This run uses the IHP SG13G2 PDK with a modified .lib file. The gates' delay, capacitance and power values were changed, so the results differ from those of the original IHP SG13G2. The other PDK files (.lef, .gds, wire RC) are unchanged.

--- src/rtl/cam_wr_addr_gen.sv ---
`timescale 1ns/1ps
// cam_wr_addr_gen: camera-side SDRAM burst write sequencer in the 133 MHz domain.
// Define CAM_FRAME_DROP_CNT_EN to add the saturating frame_drop_cnt overrun counter output.
module cam_wr_addr_gen #(
    parameter int BURST_LEN   = 256,
    parameter int FRAME_WORDS = 307200,
    parameter int BA_W        = 2,
    parameter int ROW_W       = 13,
    parameter int COL_W       = 9,
    parameter int FIFO_CNT_W  = 11,
    parameter bit VS_POL      = 1'b1
) (
    input  logic                        clk,
    input  logic                        rst_133,
    input  logic                        cam_vsync,
    input  logic [BA_W-1:0]             cam_bank,
    input  logic [FIFO_CNT_W-1:0]       fifo_rd_cnt,
    output logic                        wr_req,
    input  logic                        wr_ack,
    input  logic                        wr_done,
    output logic [BA_W+ROW_W+COL_W-1:0] wr_addr,
    output logic                        cam_frame_done,
    output logic                        wr_busy
`ifdef CAM_FRAME_DROP_CNT_EN
    ,
    output logic [7:0]                  frame_drop_cnt
`endif
);

    localparam int OFF_W      = ROW_W + COL_W;
    localparam int CNT_W      = OFF_W + 1;
    localparam int AW         = BA_W + OFF_W;
    localparam int FIFO_THR_W = FIFO_CNT_W + 1;

    localparam logic [CNT_W-1:0]      BURST_C  = CNT_W'(BURST_LEN);
    localparam logic [CNT_W-1:0]      FRAME_C  = CNT_W'(FRAME_WORDS);
    localparam logic [FIFO_THR_W-1:0] FIFO_THR = FIFO_THR_W'(BURST_LEN);

    typedef enum logic [2:0] {
        S_IDLE,
        S_ARM,
        S_WAIT,
        S_REQ,
        S_BUSY,
        S_DONE
    } state_t;

    state_t           state_q, state_d;
    logic [2:0]       vs_sync_q;
    logic             vs_evt_q, vs_evt_d;
    logic [CNT_W-1:0] offset_q, offset_d, offset_next;
    logic [BA_W-1:0]  bank_q, bank_d;
    logic             restart_q, restart_d;
    logic             req_q, req_d;
    logic [AW-1:0]    addr_q, addr_d;
    logic             done_q, done_d;
    logic             busy_q, busy_d;
    logic             fifo_ok, last_burst;

    // NOTE: the synchronizer resets to the active level so a vsync already held active
    // when reset releases is not mistaken for a fresh frame start.
    always_ff @(posedge clk or negedge rst_133) begin
        if (!rst_133) begin
            vs_sync_q <= {3{VS_POL}};
            vs_evt_q  <= 1'b0;
        end else begin
            vs_sync_q <= {vs_sync_q[1:0], cam_vsync};
            vs_evt_q  <= vs_evt_d;
        end
    end

    assign vs_evt_d    = (vs_sync_q[1] == VS_POL) && (vs_sync_q[2] != VS_POL);
    assign fifo_ok     = {1'b0, fifo_rd_cnt} >= FIFO_THR;
    assign offset_next = offset_q + BURST_C;
    assign last_burst  = (offset_next == FRAME_C);

    always_ff @(posedge clk or negedge rst_133) begin
        if (!rst_133) begin
            state_q   <= S_IDLE;
            offset_q  <= '0;
            bank_q    <= '0;
            restart_q <= 1'b0;
            req_q     <= 1'b0;
            addr_q    <= '0;
            done_q    <= 1'b0;
            busy_q    <= 1'b0;
        end else begin
            state_q   <= state_d;
            offset_q  <= offset_d;
            bank_q    <= bank_d;
            restart_q <= restart_d;
            req_q     <= req_d;
            addr_q    <= addr_d;
            done_q    <= done_d;
            busy_q    <= busy_d;
        end
    end

    // An overrun (vsync while a frame is in flight) never withdraws a posted request;
    // the pending burst finishes and the frame restarts from ARM.
    always_comb begin
        state_d = state_q;
        unique case (state_q)
            S_IDLE: if (vs_evt_q) state_d = S_ARM;
            S_ARM:  state_d = S_WAIT;
            S_WAIT: begin
                if (vs_evt_q)     state_d = S_ARM;
                else if (fifo_ok) state_d = S_REQ;
            end
            S_REQ:  if (wr_ack) state_d = S_BUSY;
            S_BUSY: begin
                if (wr_done) begin
                    if (restart_q || vs_evt_q) state_d = S_ARM;
                    else if (last_burst)       state_d = S_DONE;
                    else                       state_d = S_WAIT;
                end
            end
            S_DONE:  state_d = vs_evt_q ? S_ARM : S_IDLE;
            default: state_d = S_IDLE;
        endcase
    end

    // NOTE: every _d is given its hold value first so no path through the case infers a latch.
    always_comb begin
        offset_d  = offset_q;
        bank_d    = bank_q;
        restart_d = restart_q;
        addr_d    = addr_q;
        busy_d    = busy_q;
        req_d     = (state_d == S_REQ);
        done_d    = (state_d == S_DONE);
        unique case (state_q)
            S_ARM: begin
                bank_d    = cam_bank;
                offset_d  = '0;
                busy_d    = 1'b1;
                restart_d = 1'b0;
            end
            S_WAIT: begin
                if (state_d == S_REQ) addr_d = {bank_q, offset_q[OFF_W-1:0]};
            end
            S_REQ: begin
                if (vs_evt_q) restart_d = 1'b1;
            end
            S_BUSY: begin
                if (vs_evt_q) restart_d = 1'b1;
                if (wr_done)  offset_d  = offset_next;
            end
            S_DONE: busy_d = 1'b0;
            default: ;
        endcase
    end

    assign wr_req         = req_q;
    assign wr_addr        = addr_q;
    assign cam_frame_done = done_q;
    assign wr_busy        = busy_q;

`ifdef CAM_FRAME_DROP_CNT_EN
    logic [7:0] drop_q, drop_d;
    logic       abort;

    assign abort  = (state_q == S_WAIT && vs_evt_q) ||
                    (state_q == S_BUSY && wr_done && (restart_q || vs_evt_q));
    assign drop_d = (abort && drop_q != 8'hFF) ? drop_q + 8'd1 : drop_q;

    always_ff @(posedge clk or negedge rst_133) begin
        if (!rst_133) drop_q <= 8'd0;
        else          drop_q <= drop_d;
    end

    assign frame_drop_cnt = drop_q;
`endif

endmodule
--- config.mk ---
export PLATFORM = ihp-sg13g2
export DESIGN_NAME = cam_wr_addr_gen
export DESIGN_NICKNAME = d
export VERILOG_FILES = /design/src/rtl/cam_wr_addr_gen.sv
export SDC_FILE = /design/constraint.sdc
export NUM_CORES = 1
export LEC_CHECK = 0
export CAP_MARGIN = 15
export CORE_ASPECT_RATIO = 1.2
export CORE_MARGIN = 24
export CORE_UTILIZATION = 35
export DETAILED_ROUTE_END_ITERATION = 10
export DONT_BUFFER_PORTS = 1
export LIB_FILES = /design/modified/sg13g2_stdcell_typ_1p20V_25C.lib
export RECOVER_POWER = 100
export SYNTH_ARGS = -nofsm -noshare
export SYNTH_HDL_FRONTEND = slang
export SYNTH_SLANG_ARGS = --single-unit
--- constraint.sdc ---
create_clock -name clk -period 1.44 [get_ports clk]
set_input_delay 0.216 -clock clk [delete_from_list [all_inputs] [get_ports clk]]
set_output_delay 0.216 -clock clk [all_outputs]
set_load 0.05 [all_outputs]
--- ihp-sg13g2_excerpts/config.mk ---
# Excerpt of ihp-sg13g2/config.mk
# A value set with ?= is a default, which the design's own settings replace.
export DONT_USE_CELLS += \
sg13g2_lgcp_1 \
sg13g2_sighold \
sg13g2_slgcp_1 \
sg13g2_dfrbp_2
export CORE_MARGIN ?= 17.5
export PLACE_DENSITY ?= 0.65
export MIN_ROUTING_LAYER    ?= Metal2
export MAX_ROUTING_LAYER    ?= Metal5
--- ihp-sg13g2_excerpts/tech.lef ---
# Excerpt of ihp-sg13g2/lef/sg13g2_tech.lef
LAYER Metal2
  TYPE ROUTING ;
  DIRECTION VERTICAL ;
  PITCH 0.48 ;
  WIDTH 0.20 ;
END Metal2
LAYER Metal3
  TYPE ROUTING ;
  DIRECTION HORIZONTAL ;
  PITCH 0.42 ;
  WIDTH 0.20 ;
END Metal3
LAYER Metal4
  TYPE ROUTING ;
  DIRECTION VERTICAL ;
  PITCH 0.48 ;
  WIDTH 0.20 ;
END Metal4
LAYER Metal5
  TYPE ROUTING ;
  DIRECTION HORIZONTAL ;
  PITCH 0.42 ;
  WIDTH 0.20 ;
END Metal5
# Excerpt of ihp-sg13g2/lef/sg13g2_stdcell.lef
SITE CoreSite
  CLASS CORE ;
  SIZE 0.48 BY 3.78 ;
END CoreSite
--- ihp-sg13g2_excerpts/setRC.tcl ---
# Excerpt of ihp-sg13g2/setRC.tcl
# Resistance in kohm and capacitance in pF, per um of wire. Final timing uses extracted values instead.
set_layer_rc -layer Metal2 -resistance 2.53519E-03 -capacitance 1.69121E-04
set_layer_rc -layer Metal3 -resistance 1.54329E-03 -capacitance 1.82832E-04
set_layer_rc -layer Metal4 -resistance 6.31424E-04 -capacitance 1.66454E-04
set_layer_rc -layer Metal5 -resistance 6.84051E-04 -capacitance 8.57431E-05
set_wire_rc -signal -resistance 2.07259E-03 -capacitance 1.73072E-04
set_wire_rc -clock -resistance 2.48603E-03 -capacitance 1.44812E-04
--- ihp-sg13g2_excerpts/modified/cells.lib ---
/* modified .lib: these are not the original PDK's values */
/* Excerpt of the modified library that the flow read. Cells: for some kinds of gate, the type with
   the most total area after synthesis of the first run. It also covers part of the worst setup path
   after synthesis of the first run. Some of that path's arcs have their delay table, with only the
   index points near the path's slews and loads. Where several tables fit an arc's edges, the
   slowest sets its delay; tables that set no delay on this path are left out. Further tables are
   examples, with their first few index points only. Other cells, attributes and tables are omitted.
   */
/* /design/modified/sg13g2_stdcell_typ_1p20V_25C.lib (modified) */
library (sg13g2_stdcell_typ_1p20V_25C) {
  delay_model : table_lookup;
  capacitive_load_unit (1,pf);
  leakage_power_unit : "1pW";
  time_unit : "1ns";
  voltage_unit : "1V";
  nom_voltage : 1.2;
  power_lut_template (POWER_7x7ds1) {
    variable_1 : input_transition_time;
    variable_2 : total_output_net_capacitance;
  }
  lu_table_template (TIMING_DELAY_7x7ds1) {
    variable_1 : input_net_transition;
    variable_2 : total_output_net_capacitance;
  }
  power_lut_template (passive_POWER_7x1ds1) {
    variable_1 : input_transition_time;
  }
  cell (sg13g2_a21oi_1) {
    area : 9.072;
    cell_leakage_power : 106.464;
    pin (Y) {
      direction : "output";
      function : "!((A1*A2)+B1)";
      timing () {
        related_pin : "A2";
        timing_sense : negative_unate;
        timing_type : combinational;
        cell_fall (TIMING_DELAY_7x7ds1) {
          index_1 ("0.174, 0.3294, 0.6408");
          index_2 ("0.001, 0.0234, 0.039");
          values ( \
            "0.120722, 0.274458, 0.363082", \
            "0.155478, 0.344859, 0.443777", \
            "0.202741, 0.455166, 0.575879" \
          );
        }
      }
    }
    pin (A1) {
      direction : "input";
      capacitance : 0.00298378;
    }
    pin (A2) {
      direction : "input";
      capacitance : 0.003019;
    }
    pin (B1) {
      direction : "input";
      capacitance : 0.00284951;
    }
  }
  cell (sg13g2_and2_1) {
    area : 9.072;
    cell_leakage_power : 89.4465;
    pin (X) {
      direction : "output";
      function : "(A*B)";
      timing () {
        related_pin : "A";
        timing_sense : positive_unate;
        timing_type : combinational;
        cell_rise (TIMING_DELAY_7x7ds1) {
          index_1 ("0.0186, 0.0966");
          index_2 ("0.001, 0.0234, 0.039");
          values ( \
            "0.11138, 0.226938, 0.300359", \
            "0.165458, 0.282652, 0.355945" \
          );
        }
      }
    }
    pin (A) {
      direction : "input";
      capacitance : 0.00294937;
    }
    pin (B) {
      direction : "input";
      capacitance : 0.0029419;
    }
  }
  cell (sg13g2_buf_1) {
    area : 7.2576;
    cell_leakage_power : 73.9124;
    pin (X) {
      direction : "output";
      function : "A";
      timing () {
        related_pin : "A";
        timing_sense : positive_unate;
        timing_type : combinational;
        cell_rise (TIMING_DELAY_7x7ds1) {
          index_1 ("0.0186, 0.0966, 0.174");
          index_2 ("0.001, 0.0234");
          values ( \
            "0.054671, 0.126847", \
            "0.0912717, 0.164151", \
            "0.114167, 0.187857" \
          );
        }
      }
    }
    pin (A) {
      direction : "input";
      capacitance : 0.00262553;
    }
  }
  cell (sg13g2_dfrbpq_1) {
    area : 48.9888;
    cell_leakage_power : 403.308;
    pin (Q) {
      direction : "output";
      function : "IQ";
      timing () {
        related_pin : "CLK";
        timing_sense : non_unate;
        timing_type : rising_edge;
        cell_rise (TIMING_DELAY_7x7ds1) {
          index_1 ("0.0186, 0.0966");
          index_2 ("0.0234, 0.039, 0.0648");
          values ( \
            "0.265867, 0.317846, 0.40409", \
            "0.311642, 0.363761, 0.449575" \
          );
        }
      }
    }
    pin (CLK) {
      direction : "input";
      capacitance : 0.00315744;
      internal_power () {
        rise_power (passive_POWER_7x1ds1) {
          index_1 ("0.0186, 0.0966, 0.174");
          values ( \
            "0.013919, 0.0134322, 0.0134655" \
          );
        }
      }
    }
    pin (D) {
      direction : "input";
      capacitance : 0.00161837;
    }
    pin (RESET_B) {
      direction : "input";
      capacitance : 0.00579879;
    }
    ff (IQ,IQN) {
      clear : "RESET_B'";
      clocked_on : "CLK";
      next_state : "D";
    }
  }
  cell (sg13g2_inv_1) {
    area : 5.4432;
    cell_leakage_power : 60.4831;
    pin (Y) {
      direction : "output";
      function : "!(A)";
      timing () {
        related_pin : "A";
        timing_sense : negative_unate;
        timing_type : combinational;
        cell_rise (TIMING_DELAY_7x7ds1) {
          index_1 ("0.0186, 0.0966");
          index_2 ("0.001, 0.0234");
          values ( \
            "0.0310527, 0.128194", \
            "0.0601484, 0.192342" \
          );
        }
      }
    }
    pin (A) {
      direction : "input";
      capacitance : 0.00341227;
    }
  }
  cell (sg13g2_mux2_1) {
    area : 18.144;
    cell_leakage_power : 248.802;
    pin (X) {
      direction : "output";
      function : "(!S*A0)+(S*A1)";
      timing () {
        related_pin : "A0";
        timing_sense : positive_unate;
        timing_type : combinational;
        cell_rise (TIMING_DELAY_7x7ds1) {
          index_1 ("0.0186, 0.0966");
          index_2 ("0.001, 0.0234, 0.039");
          values ( \
            "0.122087, 0.231219, 0.299815", \
            "0.176967, 0.286613, 0.355359" \
          );
        }
      }
      internal_power () {
        related_pin : "S";
        rise_power (POWER_7x7ds1) {
          index_1 ("0.0186, 0.0966");
          index_2 ("0.001, 0.0234");
          values ( \
            "0.0106198, 0.0110651", \
            "0.010513, 0.0109357" \
          );
        }
      }
    }
    pin (A0) {
      direction : "input";
      capacitance : 0.00400399;
    }
    pin (A1) {
      direction : "input";
      capacitance : 0.00415384;
    }
    pin (S) {
      direction : "input";
      capacitance : 0.00727245;
    }
  }
  cell (sg13g2_nand2_1) {
    area : 7.2576;
    cell_leakage_power : 72.3086;
    pin (Y) {
      direction : "output";
      function : "!(A*B)";
    }
    pin (A) {
      direction : "input";
      capacitance : 0.00378057;
    }
    pin (B) {
      direction : "input";
      capacitance : 0.00390134;
    }
  }
  cell (sg13g2_nand4_1) {
    area : 10.8864;
    pin (Y) {
      direction : "output";
      function : "!(A*B*C*D)";
      timing () {
        related_pin : "C";
        timing_sense : negative_unate;
        timing_type : combinational;
        cell_fall (TIMING_DELAY_7x7ds1) {
          index_1 ("0.0966, 0.174");
          index_2 ("0.0234, 0.039");
          values ( \
            "0.373233, 0.533034", \
            "0.407121, 0.567824" \
          );
        }
      }
    }
    pin (A) {
      direction : "input";
      capacitance : 0.00376105;
    }
    pin (B) {
      direction : "input";
      capacitance : 0.00394355;
    }
    pin (C) {
      direction : "input";
      capacitance : 0.00396808;
    }
    pin (D) {
      direction : "input";
      capacitance : 0.00392914;
    }
  }
  cell (sg13g2_nor2_1) {
    area : 7.2576;
    cell_leakage_power : 82.0943;
    pin (Y) {
      direction : "output";
      function : "!(A+B)";
    }
    pin (A) {
      direction : "input";
      capacitance : 0.003588;
    }
    pin (B) {
      direction : "input";
      capacitance : 0.00344449;
    }
  }
  cell (sg13g2_nor4_2) {
    area : 21.7728;
    pin (Y) {
      direction : "output";
      function : "!(A+B+C+D)";
      timing () {
        related_pin : "B";
        timing_sense : negative_unate;
        timing_type : combinational;
        cell_rise (TIMING_DELAY_7x7ds1) {
          index_1 ("0.174, 0.3294, 0.6408");
          index_2 ("0.001, 0.0468");
          values ( \
            "0.148284, 0.429142", \
            "0.171035, 0.469407", \
            "0.198486, 0.541047" \
          );
        }
      }
    }
    pin (A) {
      direction : "input";
      capacitance : 0.00679548;
    }
    pin (B) {
      direction : "input";
      capacitance : 0.00674625;
    }
    pin (C) {
      direction : "input";
      capacitance : 0.00669303;
    }
    pin (D) {
      direction : "input";
      capacitance : 0.00653008;
    }
  }
  cell (sg13g2_o21ai_1) {
    area : 9.072;
    cell_leakage_power : 92.4472;
    pin (Y) {
      direction : "output";
      function : "!((A1+A2)*B1)";
      timing () {
        related_pin : "A2";
        timing_sense : negative_unate;
        timing_type : combinational;
        cell_rise (TIMING_DELAY_7x7ds1) {
          index_1 ("0.0186, 0.0966, 0.174");
          index_2 ("0.001, 0.0234");
          values ( \
            "0.102931, 0.380801", \
            "0.154699, 0.443506", \
            "0.191034, 0.504759" \
          );
        }
      }
      timing () {
        related_pin : "B1";
        timing_sense : negative_unate;
        timing_type : combinational;
        when : "(!A1 * A2)";
        cell_fall (TIMING_DELAY_7x7ds1) {
          index_1 ("0.0186, 0.0966, 0.174, 0.3294");
          index_2 ("0.001, 0.0234");
          values ( \
            "0.0537372, 0.220741", \
            "0.0903209, 0.290233", \
            "0.109747, 0.349638", \
            "0.134602, 0.441243" \
          );
        }
      }
      internal_power () {
        related_pin : "B1";
        rise_power (POWER_7x7ds1) {
          index_1 ("0.0186, 0.0966, 0.174");
          index_2 ("0.001, 0.0234, 0.039");
          values ( \
            "0.00245112, 0.00319442, 0.00318338", \
            "0.00222914, 0.00285281, 0.00290921", \
            "0.00244375, 0.00264344, 0.0028408" \
          );
        }
      }
    }
    pin (A1) {
      direction : "input";
      capacitance : 0.00461902;
    }
    pin (A2) {
      direction : "input";
      capacitance : 0.00457662;
    }
    pin (B1) {
      direction : "input";
      capacitance : 0.00439719;
    }
  }
  cell (sg13g2_or4_1) {
    area : 14.5152;
    cell_leakage_power : 74.4654;
    pin (X) {
      direction : "output";
      function : "(A+B+C+D)";
      timing () {
        related_pin : "A";
        timing_sense : positive_unate;
        timing_type : combinational;
        cell_rise (TIMING_DELAY_7x7ds1) {
          index_1 ("0.0186, 0.0966, 0.174");
          index_2 ("0.001, 0.0234, 0.039");
          values ( \
            "0.072954, 0.148166, 0.195886", \
            "0.11948, 0.194527, 0.242263", \
            "0.151631, 0.228012, 0.275574" \
          );
        }
      }
    }
    pin (A) {
      direction : "input";
      capacitance : 0.00323481;
    }
    pin (B) {
      direction : "input";
      capacitance : 0.00312144;
    }
    pin (C) {
      direction : "input";
      capacitance : 0.00308049;
    }
    pin (D) {
      direction : "input";
      capacitance : 0.00297786;
    }
  }
  cell (sg13g2_tielo) {
    area : 7.2576;
    cell_leakage_power : 29.5025;
    pin (L_LO) {
      direction : "output";
      function : "0";
    }
  }
}
# results with the modified .lib
The excerpt's cells in the synthesized netlist of the first run --
Instances and area:
- dfrbpq_1 | count 44, area of all instances 2155.5 um2
- o21ai_1 | count 35, area of all instances 317.5 um2
- mux2_1 | count 17, area of all instances 308.4 um2
- nand2_1 | count 13, area of all instances 94.3 um2
- nor2_1 | count 13, area of all instances 94.3 um2
- a21oi_1 | count 10, area of all instances 90.7 um2
- buf_1 | count 10, area of all instances 72.6 um2
- and2_1 | count 6, area of all instances 54.4 um2
- nand4_1 | count 5, area of all instances 54.4 um2
- nor4_2 | count 2, area of all instances 43.5 um2
- inv_1 | count 6, area of all instances 32.7 um2
- or4_1 | count 2, area of all instances 29.0 um2
- tielo | count 1, area of all instances 7.3 um2
- other types (15) | count 37, area of all instances 411.8 um2
- all cells | count 201, area of all instances 3766.6 um2

Slew, load and delay along the worst setup path after synthesis of the first run --
No wires, ideal clock.
Launch: kind reg-to-reg, clock arrival at the launching flip-flop 0.0000 ns
Arcs:
- dfrbpq_1 | pins CLK to Q, edge in and out rise to rise, slew at the input 0.0000 ns, fanout 8, load capacitance 0.0302 pF, cell delay 0.2775 ns, arrival at the output 0.2775 ns
- nand4_1 | pins C to Y, edge in and out rise to fall, slew at the input 0.1563 ns, fanout 5, load capacitance 0.0239 pF, cell delay 0.4045 ns, arrival at the output 0.6820 ns
- nor4_2 | pins B to Y, edge in and out fall to rise, slew at the input 0.3826 ns, fanout 3, load capacitance 0.0106 pF, cell delay 0.2402 ns, arrival at the output 0.9222 ns
- a21oi_1 | pins A2 to Y, edge in and out rise to fall, slew at the input 0.1787 ns, fanout 1, load capacitance 0.0043 pF, cell delay 0.1447 ns, arrival at the output 1.0670 ns
- o21ai_1 | pins A2 to Y, edge in and out fall to rise, slew at the input 0.0846 ns, fanout 1, load capacitance 0.0045 pF, cell delay 0.1919 ns, arrival at the output 1.2588 ns
- o21ai_1 | pins B1 to Y, edge in and out rise to fall, slew at the input 0.1578 ns, fanout 1, load capacitance 0.0016 pF, cell delay 0.1122 ns, arrival at the output 1.3710 ns
At the end point: arrival time 1.3710 ns, required time 1.2715 ns, setup slack -0.0995 ns

# results with the modified .lib
==> results.py, run 1 <==
metrics = {
    "detailed_routing": {
        "routedWlPerCell_um": 25.3,
        "routed_wl_um": 6620,
        "firstDrtPassIters": 4,
        "dr.first_iter.drc_count": 54,
        "vias_per_cell": 6.02,
        "via_count": 1570,
        "route.detailed.drc": 0,
        "ant_nets": 0,
    },
    "sta": {
        "final.setup_skew_ns": 0.00927,
        "post-route-min-period_ns": 1.47,
        "setup_viol": 1,
        "finalMaxSlewViolations": 0,
        "rsz0062_at_grt": "true",
        "relSlewSlack_pct": 88.1,
        "fin_crit_sh_pct": 102,
        "drv_fanout": 0,
        "hold_slack_ns": 0.0618,
        "fin_tns_setup_ns": -0.0269,
        "fmaxAchievable_ghz": 0.682,
        "setup_ws_ns": -0.0269,
        "finalHoldViolCount": 0,
        "worst_pin_slew_ns": 0.299,
    },
    "clock_network": {
        "path_clk_slew_ns": 0.06,
        "clk_latency_ns": 0.27,
        "root_buffer": "buf_4",
        "htreeDepth": 3,
        "tritoncts": "built",
        "cts.sinks": 44,
        "ctsLongestPathBuffers": 2,
        "cts_made_buffers": 9,
    },
    "finish": {
        "area_growth_pct": 16.3,
        "multi_input_area_um2": 1460,
        "fin_area_um2": 4380,
        "nFillCells": 623,
        "drive_gt1_share_pct": 19.5,
        "n_antenna_cell": 0,
        "nets": 274,
        "regArea_um2": 2170,
        "finish.utilization_pct": 42.3,
    },
    "grt": {
        "grt_pass1_vias": 1553,
        "grt_antenna_before_repair": 0,
        "grt_pass1_wl_um": 9990,
        "grt_start_max_net_pins": 45,
        "gr-usage-all-layers_pct": 4.00,
        "grt_overflow": 0,
    },
    "floorplanning": {
        "io_pins": 45,
        "fp.dieH_um": 162,
        "die_w_um": 143,
        "rows": 29,
        "die_area_um2": 23100,
        "nWellTaps": 0,
        "core-area_um2": 10400,
        "initial_utilization_pct": 36.3,
    },
    "yosys": {
        "synth_commonest_cells": "dfrbpq_1, o21ai_1, mux2_1",
        "synth_seq_cells": 44,
        "syn-cell-area_um2": 3770,
        "dominantRegCellSynth": "dfrbpq_1",
        "syn-mean-instance-area_um2": 18.7,
        "synthTopCellsByArea": "dfrbpq_1, o21ai_1, mux2_1",
        "yosysMostFrequentCell": "dfrbpq_1",
        "yosys_warnings": 1,
        "ys_types": 28,
        "netlist_instances": 201,
        "synth_top_area_share_pct": 57.2,
        "seq_area_frac_synth_pct": 57.2,
        "yosys.area.top_type": "dfrbpq_1",
    },
    "setup_path": {
        "cp_common_cell": "o21ai_1",
        "cpPeakStageDelay_ns": 0.31,
        "required_ns": 1.54,
        "arrival_ns": 1.56,
        "endpoint_kind": "flip-flop",
        "cpMaxStageDelayCell": "and4_1",
        "worstSetupStartpointType": "flip-flop",
        "critPathMaxFanout": 3,
        "path_class": "flip-flop to flip-flop",
        "cp_cell_sequence": "and4_1, and2_2, buf_2, nor2_2, o21ai_1, o21ai_1",
    },
    "hold_path": {
        "hp-class": "input pin to async pin",
    },
    "flow_run": {
        "drv_cap": 0,
    },
    "pwr": {
        "pwr_density_cell_nw_per_um2": 895,
        "irDropWorstVdd_uv": 5550,
        "leakagePower_nw": 217,
    },
    "status": {
        "failed_checks": "setup timing",
        "outcome": "finished with violations",
    },
    "placement": {
        "placed_area_um2": 4030,
        "port_buffers": 0,
        "dp_hpwl_um": 4730,
        "gp_congestion": 0.479,
    },
}
state kept, by name, indices dropped and copies added, names as in the netlist:
| signal | cells |
|---|---|
| wr_busy | 1 |
| vs_sync_q | 3 |
| offset_q | 15 |
| state_q | 3 |
| restart_q | 1 |
| wr_req | 1 |
| wr_addr | 16 |
| cam_frame_done | 1 |
| bank_q | 2 |
| vs_evt_q | 1 |
placed cells by master, fill, tap and decap left out:
master         netlist  routed
nand2_2              1       2
buf_2                2       9
nor2_2               2       5
nor2b_2              0       1
inv_1                6      10
dlygate4sd3_1        0       1
dfrbpq_1            44      36
a22oi_1              2       2
and2_1               6       4
nor4_1               3       3
buf_8                2       1
a21o_1               2       2
a21oi_2              0       6
o21ai_1             35      35
a21oi_1             10       4
buf_4                2      11
inv_2                1       1
nor3_2               0       1
nand3_1              8       8
and2_2               0       2
mux2_1              17      17
nor2_1              13      10
mux2_2               1       1
buf_1               10      42
buf_16               0       1
nor4_2               2       2
tielo                1       8
nor2b_1              2       1
dfrbpq_2             0       8
or4_1                2       2
nand2_1             13      12
nor3_1               3       2
nand4_1              5       5
nand2b_1             5       5
and4_1               1       1
layer usage:
metal   vias up  track usage [%]  wire length, um  share of wire [%]
Metal1      846                -                -                  -
Metal2      699             9.50             3510                 53
Metal3       25             6.77             2980                 45
Metal4        0                0              125                1.9
Metal5        -                0                0                  0
power by group:
| part | switching (mW) | internal (mW) |
|---|---|---|
| logic | 0.353 | 0.388 |
| clock network | 0.304 | 0.344 |
| registers | 0.182 | 2.35 |
| total | 0.838 | 3.08 |
critical path, delay by kind of cell, from the launching register on:
kind,cells,cell delay [ns]
flip-flops,1,0.24
AND/OR/NAND/NOR,3,0.60
AO/OA/AOI/OAI,2,0.33
buffers and inverters,1,0.13
path summary, 6_finish.rpt:
check,from,endpoint,slack [ns],depth (start not counted)
worst max-delay path,offset_q[9]$_DFFE_PN0P_,offset_q[13]$_DFFE_PN0P_,-0.03,6
worst min-delay path,rst_133,wr_addr[20]$_DFFE_PN0P_,0.06,0
worst max register to register,offset_q[9]$_DFFE_PN0P_,offset_q[13]$_DFFE_PN0P_,-0.03,6
worst min register to register,vs_sync_q[0]$_DFF_PN1_,vs_sync_q[1]$_DFF_PN1_,0.24,0
max in group asynchronous,rst_133,offset_q[8]$_DFFE_PN0P_,1.33,0
min in group clk,wr_done,cam_frame_done$_DFF_PN0_,0.09,2
timing repair:
item | in CTS | in global routing
hold endpoints to repair | 1 | 0
gates resized for setup | 6 | 14
pin swaps | 4 | 17
hold buffers | 1 | 0
setup buffers | 5 | 7
setup endpoints to repair | 12 | 14
through the flow:
stage                     worst slack (ns)  total power, mW  instances
after floorplan                    -0.0906             3.12        208
after global placement             -0.0586             3.27        232
after detailed placement           -0.0888             3.28        232
after CTS                          0.00377             3.93        254
after global routing                -0.146             4.06        261
final                              -0.0269             3.92        261
area by class of cell:
class                   instances  share of cell area (%)
multi-input cells             133                    33.3
repair buffers                 53                    10.9
flip-flops and latches         44                    49.5
clock inverters                 4                   0.497
inverters                       7                   0.911
clock buffers                  12                    3.48
tie cells                       8                    1.33
logic make-up (layout without fill, tap and decap cells):
| logic type | Yosys count | count (layout) | share of synthesized area (%) |
|---|---|---|---|
| flip-flops | 44 | 44 | 57.2 |
| multiplexers | 18 | 18 | 8.72 |
| buffers and inverters | 23 | 76 | 5.49 |
| AND/OR/NAND/NOR | 66 | 66 | 16.3 |
| AO/OA/AOI/OAI | 49 | 49 | 12.1 |
| other | 1 | 8 | 0.193 |
Power figures use the tool's default switching activity.
==> run 2, diff against run 1 <==
==> constraint.sdc (replaced) <==
create_clock -name clk -period 1.44 [get_ports clk]
set_input_delay 0.216 -clock clk [delete_from_list [all_inputs] [get_ports clk]]
set_output_delay 0.216 -clock clk [all_outputs]
set_load 0.01 [all_outputs]
# results with the modified .lib
==> run 2 against run 1 <==
Effect of this change:
- the run still ends with setup timing unresolved
- die area is the same
- largest power group unchanged
- core utilization increased by 0.44 points
- worst hold slack got worse by 0.0047 ns
- clock power rose by 0.6%
- sequential share of layout area is 0.38 points lower
- critical path type unchanged
- flip-flop and latch count unchanged
==> results.py, run 2 (synthesis gave the netlist of run 1 again) <==
metrics = {
    "placement": {
        "placed_area_um2": 3990,
        "dp_hpwl_um": 4720,
        "dp_cells": 227,
        "gp_congestion": 0.479,
        "port_buffers": 0,
    },
    "sta": {
        "relSlewSlack_pct": 89.0,
        "setup_viol": 2,
        "final.setup_skew_ns": 0.0101,
        "setup_ws_ns": -0.0327,
        "hold_slack_ns": 0.0571,
        "fin_crit_sh_pct": 102,
        "worst_pin_slew_ns": 0.276,
        "finalMaxSlewViolations": 0,
        "fmaxAchievable_ghz": 0.679,
        "drv_fanout": 0,
        "rsz0062_at_grt": "true",
        "post-route-min-period_ns": 1.47,
        "finalHoldViolCount": 0,
    },
    "floorplanning": {
        "initial_utilization_pct": 36.3,
        "nWellTaps": 0,
        "fp.dieH_um": 162,
        "core-area_um2": 10400,
        "rows": 29,
        "io_pins": 45,
        "die_w_um": 143,
        "die_area_um2": 23100,
    },
    "detailed_routing": {
        "dr.first_iter.drc_count": 79,
        "routed_wl_um": 6770,
        "via_count": 1585,
        "ant_nets": 0,
        "route.detailed.drc": 0,
        "vias_per_cell": 5.96,
        "routedWlPerCell_um": 25.5,
        "firstDrtPassIters": 4,
    },
    "grt": {
        "grt_start_max_net_pins": 45,
        "grt_overflow": 0,
        "grt_antenna_before_repair": 0,
        "gr-usage-all-layers_pct": 4.15,
        "grt_pass1_wl_um": 10400,
        "grt_pass1_vias": 1555,
    },
    "setup_path": {
        "arrival_ns": 1.55,
        "path_class": "flip-flop to flip-flop",
        "cp_cell_sequence": "and4_1, and2_2, buf_1, nand2_2, o21ai_1",
        "critPathMaxFanout": 5,
        "endpoint_kind": "flip-flop",
        "cpPeakStageDelay_ns": 0.31,
        "cpMaxStageDelayCell": "and4_1",
        "worstSetupStartpointType": "flip-flop",
        "required_ns": 1.52,
    },
    "clock_network": {
        "cts.sinks": 44,
        "cts_made_buffers": 9,
        "tritoncts": "built",
        "ctsLongestPathBuffers": 2,
        "path_clk_slew_ns": 0.06,
        "htreeDepth": 3,
        "clk_latency_ns": 0.27,
        "root_buffer": "buf_4",
    },
    "flow_run": {
        "drv_cap": 0,
    },
    "status": {
        "outcome": "finished with violations",
        "failed_checks": "setup timing",
    },
    "finish": {
        "area_growth_pct": 17.5,
        "nets": 279,
        "nFillCells": 635,
        "fin_area_um2": 4430,
        "final_cell_mix": "buf_1, o21ai_1, dfrbpq_1, mux2_1",
        "multi_input_area_um2": 1450,
        "finish.utilization_pct": 42.7,
        "final_common_cell": "buf_1",
        "regArea_um2": 2180,
        "stdcell_count": 266,
        "largest_reg_flops": 16,
        "drive_gt1_share_pct": 19.9,
        "n_antenna_cell": 0,
    },
    "pwr": {
        "irDropWorstVdd_uv": 5190,
        "pwr_density_cell_nw_per_um2": 866,
        "power_mw": 3.83,
        "leakagePower_nw": 215,
    },
    "hold_path": {
        "hp-class": "input pin to async pin",
    },
}
## run 2: through the flow
step	setup WS [ns]	setup TNS, ns
after floorplan	-0.0880	-1.12
after global placement	0.0107	0
after detailed placement	-0.0392	-0.0754
after CTS	-0.0280	-0.0638
after global routing	-0.134	-1.20
final	-0.0327	-0.0394
## run 2: worst paths after layout
kind | start | end | slack [ns] | cells past startpoint
max reg2reg | offset_q[9]$_DFFE_PN0P_ | offset_q[14]$_DFFE_PN0P_ | -0.03 | 5
max in group asynchronous | rst_133 | cam_frame_done$_DFF_PN0_ | 1.34 | 0
min | rst_133 | wr_addr[19]$_DFFE_PN0P_ | 0.06 | 0
max | offset_q[9]$_DFFE_PN0P_ | offset_q[14]$_DFFE_PN0P_ | -0.03 | 5
min in group clk | wr_done | cam_frame_done$_DFF_PN0_ | 0.09 | 2
min reg2reg | vs_sync_q[0]$_DFF_PN1_ | vs_sync_q[1]$_DFF_PN1_ | 0.24 | 0
## run 2: area by class of cell
type	count	share of cell area (%)
clock buffer	12	3.44
tie	8	1.31
inverter	7	1.03
multi-input combinational	133	32.8
clock inverter	4	0.492
timing repair buffer	58	11.8
sequential	44	49.2
## run 2: timing repair
| item | CTS | global route |
|---|---|---|
| hold buffers | 1 | 0 |
| pin swaps | 6 | 14 |
| gates cloned | 0 | 0 |
| setup buffers | 5 | 17 |
| endpoints found under the hold margin | 1 | 0 |
| setup endpoints to repair | 7 | 15 |
| resized for setup | 2 | 25 |
## run 2: worst max-delay path: cells and delay by family, from the launching register on
family / cells / cell delay (ns)
flops: 1 / 0.24
compound gates: 1 / 0.23
simple gates: 3 / 0.69
buf+inv: 1 / 0.13
## run 2: power by group
part	switching, mW	internal (mW)
clock network	0.307	0.343
logic	0.334	0.401
registers	0.0948	2.35
total	0.736	3.10
## run 2: routing by layer
layer   vias up  global-route usage, %  routed length [um]
Metal1      848                      -                   -
Metal4        0                      0                 135
Metal2      707                   10.4                3630
Metal5        -                      0                   0
Metal3       30                   6.59                3010
==> run 3, diff against run 2 <==
--- a/config.mk
+++ b/config.mk
@@ -12,6 +12,7 @@
 export DETAILED_ROUTE_END_ITERATION = 10
 export DONT_BUFFER_PORTS = 1
 export LIB_FILES = /design/modified/sg13g2_stdcell_typ_1p20V_25C.lib
+export PLACE_DENSITY_LB_ADDON = 0.1
 export RECOVER_POWER = 100
 export SYNTH_ARGS = -nofsm -noshare
 export SYNTH_HDL_FRONTEND = slang
# results with the modified .lib
==> run 3 against run 2 <==
Effect of this change:
- the flow still finishes with violations (setup timing)
- cell count up 1.1%
- wire length grew 2.5%
- worst hold slack gained 0.0046 ns
- total power fell by 0.88%
- clock power up 0.6%
- maximum frequency fell by 0.53%
- die area did not move
- count of clock-buffer cells in the layout stayed put
- largest cell class unchanged
- largest power group unchanged
==> results.py, run 3 (synthesis gave the netlist of run 1 again) <==
metrics = {
    "detailed_routing": {
        "via_count": 1590,
        "routedWlPerCell_um": 25.8,
        "route.detailed.drc": 0,
        "vias_per_cell": 5.91,
        "ant_nets": 0,
        "dr.first_iter.drc_count": 105,
        "routed_wl_um": 6940,
        "firstDrtPassIters": 4,
    },
    "finish": {
        "final_cell_mix": "buf_1, o21ai_1, dfrbpq_1, mux2_1, nand2_1",
        "final_common_cell": "buf_1",
        "area_growth_pct": 17.2,
        "stdcell_count": 269,
        "drive_gt1_share_pct": 20.4,
        "multi_input_area_um2": 1470,
        "n_antenna_cell": 0,
        "largest_reg_flops": 16,
        "nets": 282,
        "regArea_um2": 2180,
        "nFillCells": 636,
    },
    "setup_path": {
        "critPathTopFamily": "simple AND/OR/NAND/NOR gates",
        "endpoint_kind": "flip-flop",
        "critPathMaxFanout": 2,
        "worstSetupStartpointType": "flip-flop",
        "cp_cell_sequence": "buf_2, nand4_1, nor4_2, buf_1, nand2_1, o21ai_1",
        "path_buf_inv": 2,
        "arrival_ns": 1.56,
        "cpMaxStageDelayCell": "dfrbpq_2",
        "path_class": "flip-flop to flip-flop",
        "required_ns": 1.52,
        "cpPeakStageDelay_ns": 0.25,
    },
    "sta": {
        "setup_ws_ns": -0.0405,
        "relSlewSlack_pct": 89.5,
        "rsz0062_at_grt": "true",
        "setup_viol": 4,
        "post-route-min-period_ns": 1.48,
        "finalMaxSlewViolations": 0,
        "fmaxAchievable_ghz": 0.675,
        "fin_crit_sh_pct": 103,
        "worst_pin_slew_ns": 0.264,
        "finalHoldViolCount": 0,
        "drv_fanout": 0,
        "final.setup_skew_ns": 0.00935,
        "hold_slack_ns": 0.0617,
    },
    "floorplanning": {
        "initial_utilization_pct": 36.3,
        "rows": 29,
        "fp.dieH_um": 162,
        "core-area_um2": 10400,
        "die_area_um2": 23100,
        "die_w_um": 143,
        "nWellTaps": 0,
        "io_pins": 45,
    },
    "grt": {
        "grt_use_metal2_pct": 11.6,
        "use_metal3_pct": 6.34,
        "grt_pass1_wl_um": 10700,
        "grt_antenna_before_repair": 0,
        "grt_start_max_net_pins": 45,
        "gr-usage-all-layers_pct": 4.34,
        "grt_pass1_vias": 1601,
        "grt_overflow": 0,
        "busiest_layer": "Metal2",
        "grt_use_metal4_pct": 0,
    },
    "clock_network": {
        "tritoncts": "built",
        "htreeDepth": 3,
        "clk_latency_ns": 0.27,
        "cts_made_buffers": 9,
        "ctsLongestPathBuffers": 2,
        "path_clk_slew_ns": 0.06,
        "cts.sinks": 44,
        "root_buffer": "buf_4",
    },
    "status": {
        "outcome": "finished with violations",
        "failed_checks": "setup timing",
    },
    "pwr": {
        "leakagePower_nw": 216,
        "irDropWorstVdd_uv": 5090,
        "pwr_density_cell_nw_per_um2": 860,
    },
    "flow_run": {
        "drv_cap": 0,
    },
    "hold_path": {
        "hp-class": "input pin to async pin",
    },
    "placement": {
        "port_buffers": 0,
        "gp_congestion": 0.463,
        "pre_cts_slack_ns": -0.0405,
        "dp_cells": 229,
        "dp_hpwl_um": 4920,
    },
}
## run 3: layout make-up
cell class,instances,share of cell area (%)
Clock buffer,12,3.45
Clock inverter,4,0.493
Inverter,7,0.904
Multi-Input combinational cell,133,33.2
Sequential cell,44,49.3
Tie cell,8,1.31
Timing Repair Buffer,61,11.4
## run 3: metrics by stage
stage	setup TNS [ns]	utilization, %	cell area, um^2	power [mW]
floorplan	-1.12	-	3850	3.02
global placement	-0.264	38.5	3990	3.14
detailed placement	-0.273	38.5	3990	3.16
CTS	-0.0437	41.2	4270	3.82
global route	-2.58	42.6	4420	3.94
finish	-0.0882	42.6	4420	3.80
## run 3: metal layers
layer | part of all wire, % | wire length, um
Metal5 | 0 | 0
Metal4 | 2.9 | 202
Metal3 | 40 | 2810
Metal2 | 57 | 3930
## run 3: path summary, 6_finish.rpt
check / end / start / depth (start not counted) / slack, ns
max: offset_q[22]$_DFFE_PN0P_ / offset_q[19]$_DFFE_PN0P_ / 6 / -0.04
min: offset_q[20]$_DFFE_PN0P_ / rst_133 / 0 / 0.06
max reg2reg: offset_q[22]$_DFFE_PN0P_ / offset_q[19]$_DFFE_PN0P_ / 6 / -0.04
min reg2reg: vs_sync_q[1]$_DFF_PN1_ / vs_sync_q[0]$_DFF_PN1_ / 0 / 0.24
max in group asynchronous: wr_addr[23]$_DFFE_PN0P_ / rst_133 / 0 / 1.34
min in group clk: cam_frame_done$_DFF_PN0_ / wr_done / 2 / 0.08
## run 3: power breakdown
part / total [mW] / internal [mW] / switching [mW]
clock: 0.655 / 0.344 / 0.312
combinational: 0.700 / 0.357 / 0.342
sequential: 2.44 / 2.35 / 0.0915
## run 3: what timing repair did
action / 4_1_cts / 5_1_grt
setup buffers: 9 / 14
gates resized for setup: 8 / 20
hold endpoints to repair: 1 / 0
hold buffers: 1 / 0
pin swaps: 8 / 19
endpoints found under the setup margin: 13 / 19
cloned: 0 / 0
